**src/rtl/serial_word_receiver_if.sv**
```systemverilog
// Stream interface of the serial word receiver: bit-serial input side and
// valid/ready word output side.
interface serial_word_receiver_if #(
  parameter int WORD_SIZE = 27
);
  logic                 serialIn;
  logic                 in_valid;
  logic [WORD_SIZE-1:0] out_data;
  logic                 out_valid;
  logic                 out_ready;

  modport slave (
    input  serialIn, in_valid, out_ready,
    output out_data, out_valid
  );

  modport master (
    output serialIn, in_valid, out_ready,
    input  out_data, out_valid
  );
endinterface

```
**src/rtl/serial_word_receiver.sv**
```systemverilog
// Serial word receiver: hunts for a header in an MSB-first bitstream, then
// deserialises WORDS words per frame into a small valid/ready output FIFO.
module serial_word_receiver #(
  parameter int                   WORD_SIZE   = 27,
  parameter int                   WORDS       = 3,
  parameter int                   HDR_WIDTH   = 8,
  parameter logic [HDR_WIDTH-1:0] HDR_PATTERN = 8'hA5,
  parameter int                   FIFO_DEPTH  = 4
) (
  input  logic                    clock,
  input  logic                    reset_n,
  input  logic                    clear,
  serial_word_receiver_if.slave   bus,
  output logic                    frame_done,
  output logic                    busy,
  output logic                    overflow
);

  localparam int BCW = $clog2(WORD_SIZE);
  localparam int WCW = (WORDS > 1) ? $clog2(WORDS) : 1;
  localparam int PW  = $clog2(FIFO_DEPTH);
  localparam int CW  = PW + 1;

  localparam logic [BCW-1:0] BIT_RELOAD = BCW'(WORD_SIZE - 1);
  localparam logic [WCW-1:0] LAST_WORD  = WCW'(WORDS - 1);

  typedef enum logic {
    HUNT,
    RECV
  } state_t;

  state_t                r_state;
  // The oldest bit of each shift register is never needed again: the match
  // and the completed word are both formed from the incoming bit, so only
  // the younger bits are stored.
  logic [HDR_WIDTH-2:0]  r_hdr_shift;
  logic [WORD_SIZE-2:0]  r_word_shift;
  logic [BCW-1:0]        r_bit_cnt;
  logic [WCW-1:0]        r_word_cnt;
  logic [WORD_SIZE-1:0]  r_mem [FIFO_DEPTH];
  logic [PW-1:0]         r_wr_ptr;
  logic [PW-1:0]         r_rd_ptr;
  logic [CW-1:0]         r_count;
  logic                  r_frame_done;
  logic                  r_overflow;

  logic [HDR_WIDTH-1:0]  w_hdr_next;
  logic [WORD_SIZE-1:0]  w_word_next;
  logic                  w_word_done;
  logic                  w_pop;
  logic                  w_push;

  assign w_hdr_next  = {r_hdr_shift, bus.serialIn};
  assign w_word_next = {r_word_shift, bus.serialIn};
  assign w_word_done = bus.in_valid && (r_state == RECV) && (r_bit_cnt == '0);
  // A pop frees a slot in the same edge, so a full FIFO still accepts a push.
  assign w_pop       = !clear && (r_count != '0) && bus.out_ready;
  assign w_push      = !clear && w_word_done && ((r_count < CW'(FIFO_DEPTH)) || w_pop);

  // NOTE: FIFO storage has no reset; out_data is forced to 0 while empty,
  // so stale entries are never observable and the array maps to plain RAM.
  always_ff @(posedge clock) begin
    if (w_push) r_mem[r_wr_ptr] <= w_word_next;
  end

  always_ff @(posedge clock or negedge reset_n) begin
    if (!reset_n) begin
      r_state      <= HUNT;
      r_hdr_shift  <= '0;
      r_word_shift <= '0;
      r_bit_cnt    <= BIT_RELOAD;
      r_word_cnt   <= '0;
      r_wr_ptr     <= '0;
      r_rd_ptr     <= '0;
      r_count      <= '0;
      r_frame_done <= 1'b0;
      r_overflow   <= 1'b0;
    end else if (clear) begin
      r_state      <= HUNT;
      r_hdr_shift  <= '0;
      r_word_shift <= '0;
      r_bit_cnt    <= BIT_RELOAD;
      r_word_cnt   <= '0;
      r_wr_ptr     <= '0;
      r_rd_ptr     <= '0;
      r_count      <= '0;
      r_frame_done <= 1'b0;
      r_overflow   <= 1'b0;
    end else begin
      r_frame_done <= 1'b0;

      if (w_pop)  r_rd_ptr <= r_rd_ptr + PW'(1);
      if (w_push) r_wr_ptr <= r_wr_ptr + PW'(1);
      case ({w_push, w_pop})
        2'b10:   r_count <= r_count + CW'(1);
        2'b01:   r_count <= r_count - CW'(1);
        default: ;
      endcase
      // Frame counting continues even when the word itself is dropped.
      if (w_word_done && !w_push) r_overflow <= 1'b1;

      if (bus.in_valid) begin
        unique case (r_state)
          HUNT: begin
            r_hdr_shift <= w_hdr_next[HDR_WIDTH-2:0];
            if (w_hdr_next == HDR_PATTERN) begin
              r_state    <= RECV;
              r_bit_cnt  <= BIT_RELOAD;
              r_word_cnt <= '0;
            end
          end
          RECV: begin
            r_word_shift <= w_word_next[WORD_SIZE-2:0];
            if (r_bit_cnt == '0) begin
              r_bit_cnt <= BIT_RELOAD;
              if (r_word_cnt == LAST_WORD) begin
                r_frame_done <= 1'b1;
                r_state      <= HUNT;
                r_hdr_shift  <= '0;
                r_word_cnt   <= '0;
              end else begin
                r_word_cnt <= r_word_cnt + WCW'(1);
              end
            end else begin
              r_bit_cnt <= r_bit_cnt - BCW'(1);
            end
          end
        endcase
      end
    end
  end

  assign bus.out_valid = (r_count != '0);
  assign bus.out_data  = (r_count != '0) ? r_mem[r_rd_ptr] : '0;
  assign frame_done    = r_frame_done;
  assign busy          = (r_state == RECV);
  assign overflow      = r_overflow;

endmodule
```
**src/flat_wrapper.sv**
```systemverilog
// flat-port wrapper written by rule: the top's interface ports become plain ports
module serial_word_receiver_flat 
#(
  parameter int                   WORD_SIZE   = 27,
  parameter int                   WORDS       = 3,
  parameter int                   HDR_WIDTH   = 8,
  parameter logic [HDR_WIDTH-1:0] HDR_PATTERN = 8'hA5,
  parameter int                   FIFO_DEPTH  = 4
)
  (clock, reset_n, clear, frame_done, busy, overflow, bus_serialIn, bus_in_valid, bus_out_ready, bus_out_data, bus_out_valid);
  serial_word_receiver_if #(.WORD_SIZE(WORD_SIZE)) bus_i ();
  input  logic clock;
  input  logic reset_n;
  input  logic clear;
  output logic frame_done;
  output logic busy;
  output logic overflow;
  input wire logic [$bits(bus_i.serialIn)-1:0] bus_serialIn;
  input wire logic [$bits(bus_i.in_valid)-1:0] bus_in_valid;
  input wire logic [$bits(bus_i.out_ready)-1:0] bus_out_ready;
  output wire logic [$bits(bus_i.out_data)-1:0] bus_out_data;
  output wire logic [$bits(bus_i.out_valid)-1:0] bus_out_valid;
  assign bus_i.serialIn = bus_serialIn;
  assign bus_i.in_valid = bus_in_valid;
  assign bus_i.out_ready = bus_out_ready;
  assign bus_out_data = bus_i.out_data;
  assign bus_out_valid = bus_i.out_valid;
  serial_word_receiver #(.WORD_SIZE(WORD_SIZE), .WORDS(WORDS), .HDR_WIDTH(HDR_WIDTH), .HDR_PATTERN(HDR_PATTERN), .FIFO_DEPTH(FIFO_DEPTH)) u_core (.clock(clock), .reset_n(reset_n), .clear(clear), .bus(bus_i), .frame_done(frame_done), .busy(busy), .overflow(overflow));
endmodule
```
**config.mk**
```make
export PLATFORM = ihp-sg13g2
export DESIGN_NAME = serial_word_receiver_flat
export DESIGN_NICKNAME = d
export VERILOG_FILES = /design/src/rtl/serial_word_receiver_if.sv /design/src/rtl/serial_word_receiver.sv /design/src/flat_wrapper.sv
export SDC_FILE = /design/constraint.sdc
export NUM_CORES = 1
export LEC_CHECK = 0
export BUFFER_PORTS_ARGS = -buffer_cell sg13g2_buf_2
export CAP_MARGIN = 10
export CORE_ASPECT_RATIO = 0.8
export CORE_MARGIN = 35
export CORE_UTILIZATION = 55
export DETAILED_ROUTE_END_ITERATION = 10
export PLACE_DENSITY = 0.81
export SLEW_MARGIN = 5
export SYNTH_ARGS = -nofsm -noshare
export SYNTH_HDL_FRONTEND = slang
export SYNTH_SLANG_ARGS = --single-unit
```
**constraint.sdc**
```tcl
create_clock -name clock -period 1.4 [get_ports clock]
set_input_delay 0.07 -clock clock [delete_from_list [all_inputs] [get_ports clock]]
set_output_delay 0.07 -clock clock [all_outputs]
set_load 0.005 [all_outputs]
```
==> metrics.md, run 1 <==
| Metric | Value |
|---|---|
| DRC | 0 |
| Reg2reg start | u_core.r_bit_cnt[2] |
| Via count | 4971 |
| CP required | 1.33 ns |
| CTS tree | built |
| Hold path start | bus_in_valid |
| Io pins | 37 |
| Share of cells above drive strength 1 | 15.6% |
| Critical path arrival | 1.28 ns |
| Largest area contributor in the netlist | dfrbpq_1 |
| Number of buffers created by CTS | 49 |
| Slowest stage delay, CP | 0.29 ns |
| Worst-Margin Slew | 0.312 ns |
| Die H | 211 um |
| Sink Count | 158 |
| Max cap viols | 0 |
| GRT Overall Usage | 5.88% |
| Worst Slack Setup Final | 0.0469 ns |
| Drt via density | 6.20 |
| Largest buffer count on any clock path | 3 |
| Clock latency on the worst-skew pair | 0.36 ns |
| Failing checks | max-fanout violations |
| Initial DRC count | 303 |
| CP Capture Type | primary output |
| Slew margin rel. | 87.5% |
| Post-Syn Instances | 581 |
| Largest net degree at the start of global routing | 17 |
| Nets | 808 |
| Metal3 usage | 9.41% |
| GR Layer Usage Metal2 | 14.4% |
| Synth top area share | 56.6% |
| CTS clk-pin slew, worst paths | 0.03 ns |
| Worst Setup EP | bus_out_data[24] |
| Critical path class | reg2out |
| First drt pass iteration count | 4 |
| CP delay by family, top | buffers and inverters |
| Mapped cell area | 13700 um2 |
| GR Util Metal4 | 0.270% |
| Starting Density | 57.1% |
| Fin crit period | 1.35 ns |
| Detailed Place HPWL | 16500 um |
| RSZ-0062 raised after global routing | yes |
| P_leak | 600 nW |
| Remaining global-route overflow | 0 |
| Clock Root Buffer | buf_8 |
| Leading cell type in the layout, fill and taps excluded | dfrbpq_1 |
| Seq/Total Area, Yosys | 56.6% |
| Post-route clock skew | 0.00571 ns |
| Final Max Slew Viols | 0 |
| Synth area leaders | dfrbpq_1 (57%), mux2_1 (15%), mux4_1 (7.5%) |
| Peak supply drop | 20700 uV |
| Die width | 246 um |
| Area grow syn2layout | 19.3% |
| Fillers | 1006 |
| HP Class | in2reg |
| Initial antenna violation count | 0 |
| Crit path max fanout | 8 |
| H-tree depth | 5 |
| FF+latch count, synth | 158 |
| Mapped Avg Cell Area | 23.5 um2 |
| CORE AREA | 24000 um2 |
| Endpoints failing setup | 0 |
| Multi-input gate area in the final layout | 5200 um2 |
| Most frequent cells in the layout | dfrbpq_1 (156), mux2_1 (113), tiehi (108), nand2_1 (65), buf_2 (56) |
| CP startpoint kind | flop |
| Fin util | 68.1% |
| GRT busiest layer | Metal2 |
| Post-Route WL | 23200 um |
| Final ANT Viol Nets | 0 |
| Fmax | 0.739 GHz |
| Routed len/inst | 28.9 um |
| Worst Setup SP | u_core.r_rd_ptr[0] |
| R2R Setup Slk | 0.07 ns |
| R2R cell count | 7 |
| Reg2reg end | u_core.r_mem[0][12] |
| Cell Chain, Critical Path | buf_4 > mux4_1 > and2_1 > buf_2 |
| Tapcell count | 0 |
| Ant diodes | 0 |
| WP buf/inv | 2 |
| Global-route wire length before repair | 36100 um |
| Max-fanout violation count | 1 |
| Unique masters post-synth | 32 |
| Worst path depth | 4 |
| Pre-CTS WS | 0.0462 ns |
| Gp weighted congestion | 0.499 |
| Vias in the first global route | 5254 |
| Status | finished, violations left |
| Final worst path period share | 96.6% |
| Ys Warns | 1 |
| Die area | 52000 um2 |
| Slowest cell on the critical path | mux4_1 |
| I/O Buffers | 36 |
| Site Rows | 36 |
| Final hold violation count | 0 |
| Sequential cell area | 7740 um2 |
| Power per Cell Area | 687 nW/um2 |
-- where the power goes --
group	internal (mW)	total (mW)	switching (mW)
sequential	6.12	6.13	0.00564
clock	3.39	4.88	1.50
combinational	0.0936	0.212	0.118
-- logic make-up (layout without fill, tap and decap cells) --
logic type	count (synthesis)	count (layout)	share of synthesized area, %
buffers and inverters	54	168	5.48
flip-flops	158	158	56.6
other	1	108	0.0530
multiplexers	140	140	22.5
AND/OR/NAND/NOR	162	162	10.3
XOR/XNOR	3	3	0.318
AO/OA/AOI/OAI	63	63	4.73
-- tightest hold or removal path, cell delays in order --
cell	delay (ns)
buf_2	0.10
nand4_1	0.07
a21oi_1	0.08
a21o_1	0.07
-- routing by layer --
layer	share of wire, %	wire length, um
Metal5	0	0
Metal4	3.4	786
Metal3	44	10100
Metal2	53	12200
-- worst min path at each step --
stage / slack (ns) / to / cells after the start
global placement: 0.28 / u_core.r_word_shift[0] / 1
global route: 0.06 / u_core.r_bit_cnt[4] / 4
CTS: 0.03 / u_core.r_bit_cnt[4] / 4
detailed placement: 0.28 / u_core.r_word_shift[0] / 1
finish: 0.05 / u_core.r_bit_cnt[4] / 4
floorplan: 0.17 / u_core.busy / 0
-- flip-flops by register name (all words and copies together) (netlist names), 2 cells and up --
name,count
u_core.r_rd_ptr,2
u_core.r_hdr_shift,7
u_core.r_word_shift,26
u_core.r_count,3
u_core.r_wr_ptr,2
u_core.r_mem,108
u_core.r_bit_cnt,5
u_core.r_word_cnt,2
-- Yosys cell counts --
cell type,instances
or3_1,4
dfrbpq_1,158
and2_1,30
mux2_1,113
nand2b_1,8
or2_1,1
xnor2_1,1
a21oi_1,38
buf_4,6
a221oi_1,4
nand3b_1,7
buf_2,4
buf_8,1
a21o_1,14
nor4_1,9
buf_16,8
nor2_1,15
nor3_2,1
nor2b_1,10
nand2_1,65
inv_1,8
mux4_1,27
xor2_1,2
nor4_2,1
nand4_1,5
or4_1,1
tiehi,1
a22oi_1,2
buf_1,27
nor3_1,3
o21ai_1,5
nand3_1,2
-- what timing repair did --
item                       4_1_cts  5_1_grt
pin swaps                        0        5
setup endpoints to repair       23       84
setup buffers                    0        5
hold buffers                     4        0
hold endpoints to repair         9        0
resized for setup                8       14
-- area by class of cell --
type / count / share of cell area [%]
timing repair buffer: 109 / 6.34
multi-input combinational: 368 / 31.9
clock inverter: 2 / 0.0667
clock buffer: 49 / 9.21
inverter: 8 / 0.267
sequential: 158 / 47.4
tie: 108 / 4.80
-- stage by stage --
stage,hold slack (ns),total power [mW],instance area (um2),std cells,TNS (ns)
after floorplan,0.167,6.32,14500,688,0
after global placement,0.275,6.36,14600,742,0
after detailed placement,0.279,6.37,14600,742,0
after CTS,0.0310,11.2,16200,797,-0.0105
after global routing,0.0555,11.5,16300,802,-0.0595
final,0.0525,11.2,16300,802,0
(Power assumes the default switching activity.)
==> inputs of run 2 (changes only) <==
- CORE_UTILIZATION: 55 -> 43
- PLACE_DENSITY: 0.81 -> 0.66
==> metrics.md, run 2 (same netlist as run 1, synthesis figures left out) <==
| Metric | Value |
|---|---|
| CP startpoint kind | flop |
| R2R Setup Slk | 0.06 ns |
| Slowest cell on the critical path | dfrbpq_1 |
| Sw Ratio | 14.5% |
| Max reg flops | 108 |
| Largest net degree at the start of global routing | 17 |
| Peak supply drop | 12500 uV |
| Sink Count | 158 |
| I/O Buffers | 36 |
| Power per Cell Area | 686 nW/um2 |
| Internal power | 9.61 mW |
| Slowest stage delay, CP | 0.21 ns |
| Gp weighted congestion | 0.475 |
| Status | finished, violations left |
| Final Max Slew Viols | 0 |
| Top reg by flops | u_core.r_mem |
| Vias in the first global route | 5184 |
| Final worst path period share | 95.6% |
| Reg2reg start | u_core.r_bit_cnt[3] |
| Non-Filler Instances | 806 |
| CP Capture Type | flop |
| Post-Route WL | 23600 um |
| Die area | 61800 um2 |
| Drt via density | 6.00 |
| Setup TNS | 0 ns |
| Routed wl Metal3 | 10900 um |
| Most frequent cells in the layout | dfrbpq_1 (154), mux2_1 (113), tiehi (108), nand2_1 (65), buf_2 (50) |
| Final hold violation count | 0 |
| CTS clk-pin slew, worst paths | 0.02 ns |
| Fin util | 53.1% |
| Max cap viols | 0 |
| Post-route clock skew | 0.00504 ns |
| CTS tree | built |
| Hold EP | u_core.r_bit_cnt[4] |
| Detailed Place HPWL | 17000 um |
| Fillers | 1621 |
| Tapcell count | 0 |
| Hold path start | bus_in_valid |
| Largest buffer count on any clock path | 3 |
| Placed cells | 744 |
| CP required | 1.65 ns |
| Max-fanout violation count | 1 |
| Endpoints failing setup | 0 |
| Die width | 269 um |
| Number of buffers created by CTS | 49 |
| Area grow syn2layout | 19.8% |
| DRC | 0 |
| Initial DRC count | 188 |
| Nets | 812 |
| Fmax | 0.747 GHz |
| HP Class | in2reg |
| Starting Density | 44.3% |
| Worst-Margin Slew | 0.329 ns |
| Leading cell type in the layout, fill and taps excluded | dfrbpq_1 |
| Routed len/inst | 29.3 um |
| Global-route wire length before repair | 36800 um |
| Critical path arrival | 1.59 ns |
| First drt pass iteration count | 4 |
| Net Sw Power | 1.63 mW |
| Initial antenna violation count | 0 |
| Clock latency on the worst-skew pair | 0.37 ns |
| Cell Chain, Critical Path | nand3b_1 > nor3_2 > nand4_1 > buf_4 > buf_2 > mux2_1 |
| Slew margin rel. | 86.9% |
| H-tree depth | 5 |
| Fin crit period | 1.34 ns |
| Crit path max fanout | 7 |
| WL Metal4 | 353 um |
| P_leak | 1020 nW |
| CORE AREA | 30900 um2 |
| Combinational fraction of design power | 1.9% |
| Via count | 4837 |
| Seq pwr share | 54.5% |
| Reg2reg end | u_core.r_mem[2][16] |
| Critical path class | reg2reg |
| Io pins | 37 |
| R2R cell count | 6 |
| Ant diodes | 0 |
| Worst hold path depth | 4 |
| Remaining global-route overflow | 0 |
| Site Rows | 41 |
| Largest regs | u_core.r_mem: 108 flops, u_core.r_word_shift: 26 flops, u_core.r_hdr_shift: 7 flops |
| Failing checks | max-fanout violations |
| Share of cells above drive strength 1 | 15.3% |
| GRT Overall Usage | 5.09% |
| Die H | 230 um |
| RSZ-0062 raised after global routing | yes |
| Metal2 wire length | 12400 um |
| Clock Root Buffer | buf_8 |
| Clock network fraction of total power | 43.6% |
| Final ANT Viol Nets | 0 |
| Hold_ws | 0.111 ns |
-- run 2: worst max path at each step --
| stage | cells past startpoint | endpoint | startpoint |
|---|---|---|---|
| 6_report | 6 | u_core.r_mem[2][16] | u_core.r_bit_cnt[3] |
| 5_1_grt | 6 | u_core.r_mem[2][16] | u_core.r_bit_cnt[3] |
| 4_1_cts | 5 | bus_out_data[23] | u_core.r_count[0] |
| 3_5_place_dp | 6 | u_core.r_mem[0][23] | u_core.r_bit_cnt[2] |
| 3_3_place_gp | 6 | u_core.r_mem[2][16] | u_core.r_bit_cnt[2] |
| 2_1_floorplan | 8 | u_core.r_mem[3][10] | u_core.r_bit_cnt[2] |
-- run 2: what timing repair did --
action / CTS / global route
endpoints found under the setup margin: 27 / 90
resized for setup: 10 / 7
hold buffers: 4 / 0
endpoints found under the hold margin: 12 / 0
setup buffers: 2 / 5
pin swaps: 1 / 3
-- run 2: layout make-up --
type	instances	area, um2	area share, %
inverters	8	43.5	0.266
tie cells	108	784	4.78
multi-input cells	368	5190	31.6
flip-flops and latches	158	7750	47.3
clock buffers	49	1500	9.18
repair buffers	113	1120	6.81
clock inverters	2	10.9	0.0664
-- run 2: stage by stage --
stage / area (um2) / power (mW) / worst slack, ns
4_1_cts: 16300 / 11.3 / 0.0133
6_report: 16400 / 11.2 / 0.0611
3_3_place_gp: 14700 / 6.37 / 0.129
3_5_place_dp: 14700 / 6.37 / 0.0431
5_1_grt: 16400 / 11.5 / -0.0434
2_1_floorplan: 14500 / 6.32 / 0.250
-- run 2: per-layer routing --
metal | vias to the layer above | GRT usage [%] | part of all wire [%]
Metal4 | 0 | 0.0417 | 1.5
Metal3 | 63 | 8.82 | 46
Metal1 | 2555 | - | -
Metal5 | - | 0 | 0
Metal2 | 2219 | 11.8 | 52
-- run 2: power by group through the flow --
stage / Clock (mW) / Combinational [mW] / Sequential, mW
6_report: 4.90 / 0.211 / 6.13
2_1_floorplan: 0 / 0.142 / 6.17
3_5_place_dp: 0 / 0.195 / 6.18
5_1_grt: 5.15 / 0.231 / 6.13
3_3_place_gp: 0 / 0.191 / 6.18
4_1_cts: 4.95 / 0.206 / 6.13
-- run 2: worst max-delay path: cells and delay by family (launching register included) --
family,cells,cell delay (ns)
buf+inv,2,0.30
flops,1,0.21
mux,1,0.16
simple gates,3,0.55
==> inputs of run 3 (changes only) <==
- CTS_BUF_LIST: unset -> sg13g2_buf_4 sg13g2_buf_8 sg13g2_buf_16
- PLACE_DENSITY: 0.66 -> unset
- clock period: 1.4 -> 1.25 ns (I/O delays scaled with it)
==> metrics.md, run 3 (same netlist as run 1, synthesis figures left out) <==
| Metric | Value |
|---|---|
| Clock Root Buffer | buf_8 |
| Sink Count | 158 |
| Endpoints failing setup | 0 |
| Post-route cell area | 16900 um2 |
| First drt pass iteration count | 4 |
| Top reg by flops | u_core.r_mem |
| Slowest cell on the critical path | or3_2 |
| Routed wl Metal3 | 11200 um |
| Detailed Place HPWL | 17300 um |
| Routed len/inst | 29.0 um |
| Final Max Slew Viols | 0 |
| Post-Route WL | 23800 um |
| Hold_ws | 0.0588 ns |
| CP Capture Type | flop |
| DRC | 0 |
| Share of cells above drive strength 1 | 17.5% |
| Vias in the first global route | 5317 |
| Internal power | 10.8 mW |
| Worst-Margin Slew | 0.338 ns |
| Fmax | 0.820 GHz |
| Slowest stage delay, CP | 0.21 ns |
| Combinational fraction of design power | 2.1% |
| Initial DRC count | 195 |
| GRT Overall Usage | 5.18% |
| Tapcell count | 0 |
| Ant diodes | 0 |
| CTS clk-pin slew, worst paths | 0.03 ns |
| Critical path class | reg2reg |
| Most frequent cells in the layout | dfrbpq_1 (152), mux2_1 (113), tiehi (108), nand2_1 (65), buf_8 (52) |
| Site Rows | 41 |
| Clock latency on the worst-skew pair | 0.37 ns |
| Peak supply drop | 21400 uV |
| Remaining global-route overflow | 0 |
| Non-Filler Instances | 822 |
| Die width | 269 um |
| Largest net degree at the start of global routing | 17 |
| Crit path max fanout | 7 |
| Power per Cell Area | 744 nW/um2 |
| Fin util | 54.9% |
| CP required | 1.50 ns |
| Leading cell type in the layout, fill and taps excluded | dfrbpq_1 |
| Largest regs | u_core.r_mem: 108 flops, u_core.r_word_shift: 26 flops, u_core.r_hdr_shift: 7 flops |
| Gp weighted congestion | 0.476 |
| Post-route clock skew | 0.00650 ns |
| Placed cells | 752 |
| Die H | 230 um |
| Largest buffer count on any clock path | 3 |
| Failing checks | max-fanout violations |
| Final worst path period share | 97.5% |
| Metal2 wire length | 12300 um |
| Final hold violation count | 0 |
| Number of buffers created by CTS | 49 |
| Pre-CTS WS | -0.0171 ns |
| P_leak | 996 nW |
| Status | finished, violations left |
| Max-fanout violation count | 1 |
| Total power | 12.6 mW |
| CORE AREA | 30900 um2 |
| Fin crit period | 1.22 ns |
| Nets | 828 |
| H-tree depth | 5 |
| RSZ-0062 raised after global routing | yes |
| Die area | 61800 um2 |
| CTS tree | built |
| I/O Buffers | 36 |
| CP startpoint kind | flop |
| CP delay by family, top | simple AND/OR/NAND/NOR gates |
| Starting Density | 44.3% |
| Initial antenna violation count | 0 |
| HP Class | in2reg |
| Worst Slack Setup Final | 0.0310 ns |
| Via count | 4926 |
| Placed cell area | 14900 um2 |
| Seq pwr share | 54.4% |
| Drt via density | 5.99 |
| Max cap viols | 0 |
| Cell Chain, Critical Path | nand3b_1 > buf_1 > buf_2 > or3_2 > buf_4 > mux2_1 > a21o_1 |
| Clock network fraction of total power | 43.5% |
| Setup TNS | 0 ns |
| Slew margin rel. | 86.5% |
| Sw Ratio | 14.5% |
| Max reg flops | 108 |
| Net Sw Power | 1.84 mW |
| Area grow syn2layout | 23.9% |
| WP buf/inv | 3 |
| Critical path arrival | 1.47 ns |
| Final ANT Viol Nets | 0 |
| Io pins | 37 |
| Global-route wire length before repair | 37300 um |
| WL Metal4 | 288 um |
[run 3: cell count changes in the layout (fill, tap and decap cells not counted), moves of 2 or more]
cell,previous run,this run
buf_8,38,52
buf_1,42,44
nor4_1,9,7
nor4_2,1,3
buf_2,50,46
buf_16,16,21
dfrbpq_2,4,6
dfrbpq_1,154,152
[run 3: cell type report]
class,count,area [um2]
fill,1579,13900
sequential,158,7750
multi-input combinational,368,5220
timing repair buffer,129,1630
clock buffer,49,1500
tie,108,784
inverter,8,43.5
clock inverter,2,10.9
[run 3: repair_timing]
item                       CTS  global route
hold buffers                 3             0
resized for setup           30            17
setup buffers                6            12
setup endpoints to repair   30           112
hold endpoints to repair     9             0
pin swaps                    7            18
[run 3: worst paths after layout]
check                      cells past startpoint  slack [ns]                endpoint           startpoint
setup / recovery                               7        0.03       u_core.r_count[1]  u_core.r_bit_cnt[3]
hold / removal                                 5        0.06         u_core.overflow        bus_out_ready
hold reg to reg                                2        0.29         u_core.overflow      u_core.overflow
setup reg to reg                               7        0.03       u_core.r_count[1]  u_core.r_bit_cnt[3]
min in group asynchronous                      2        0.32  u_core.r_word_shift[6]              reset_n
max in group asynchronous                      4        0.56    u_core.r_word_cnt[1]              reset_n
[run 3: layer usage]
layer / GRT usage (%) / part of all wire, %
Metal4: 0 / 1.2
Metal5: 0 / 0
Metal3: 8.96 / 47
Metal2: 12.1 / 52
[run 3: worst register-to-register path, stage by stage (launching register included)]
cell and delay (ns):
dfrbpq_2 0.20, nand3b_1 0.12, buf_1 0.12, buf_2 0.12, or3_2 0.21, buf_4 0.09
mux2_1 0.13, a21o_1 0.10
[run 3: power by group through the flow]
stage	Combinational (mW)	Clock (mW)	Sequential, mW
floorplan	0.160	0	6.92
detailed placement	0.223	0	6.92
finish	0.270	5.48	6.86
CTS	0.261	5.54	6.86
global route	0.294	5.78	6.86
global placement	0.218	0	6.92
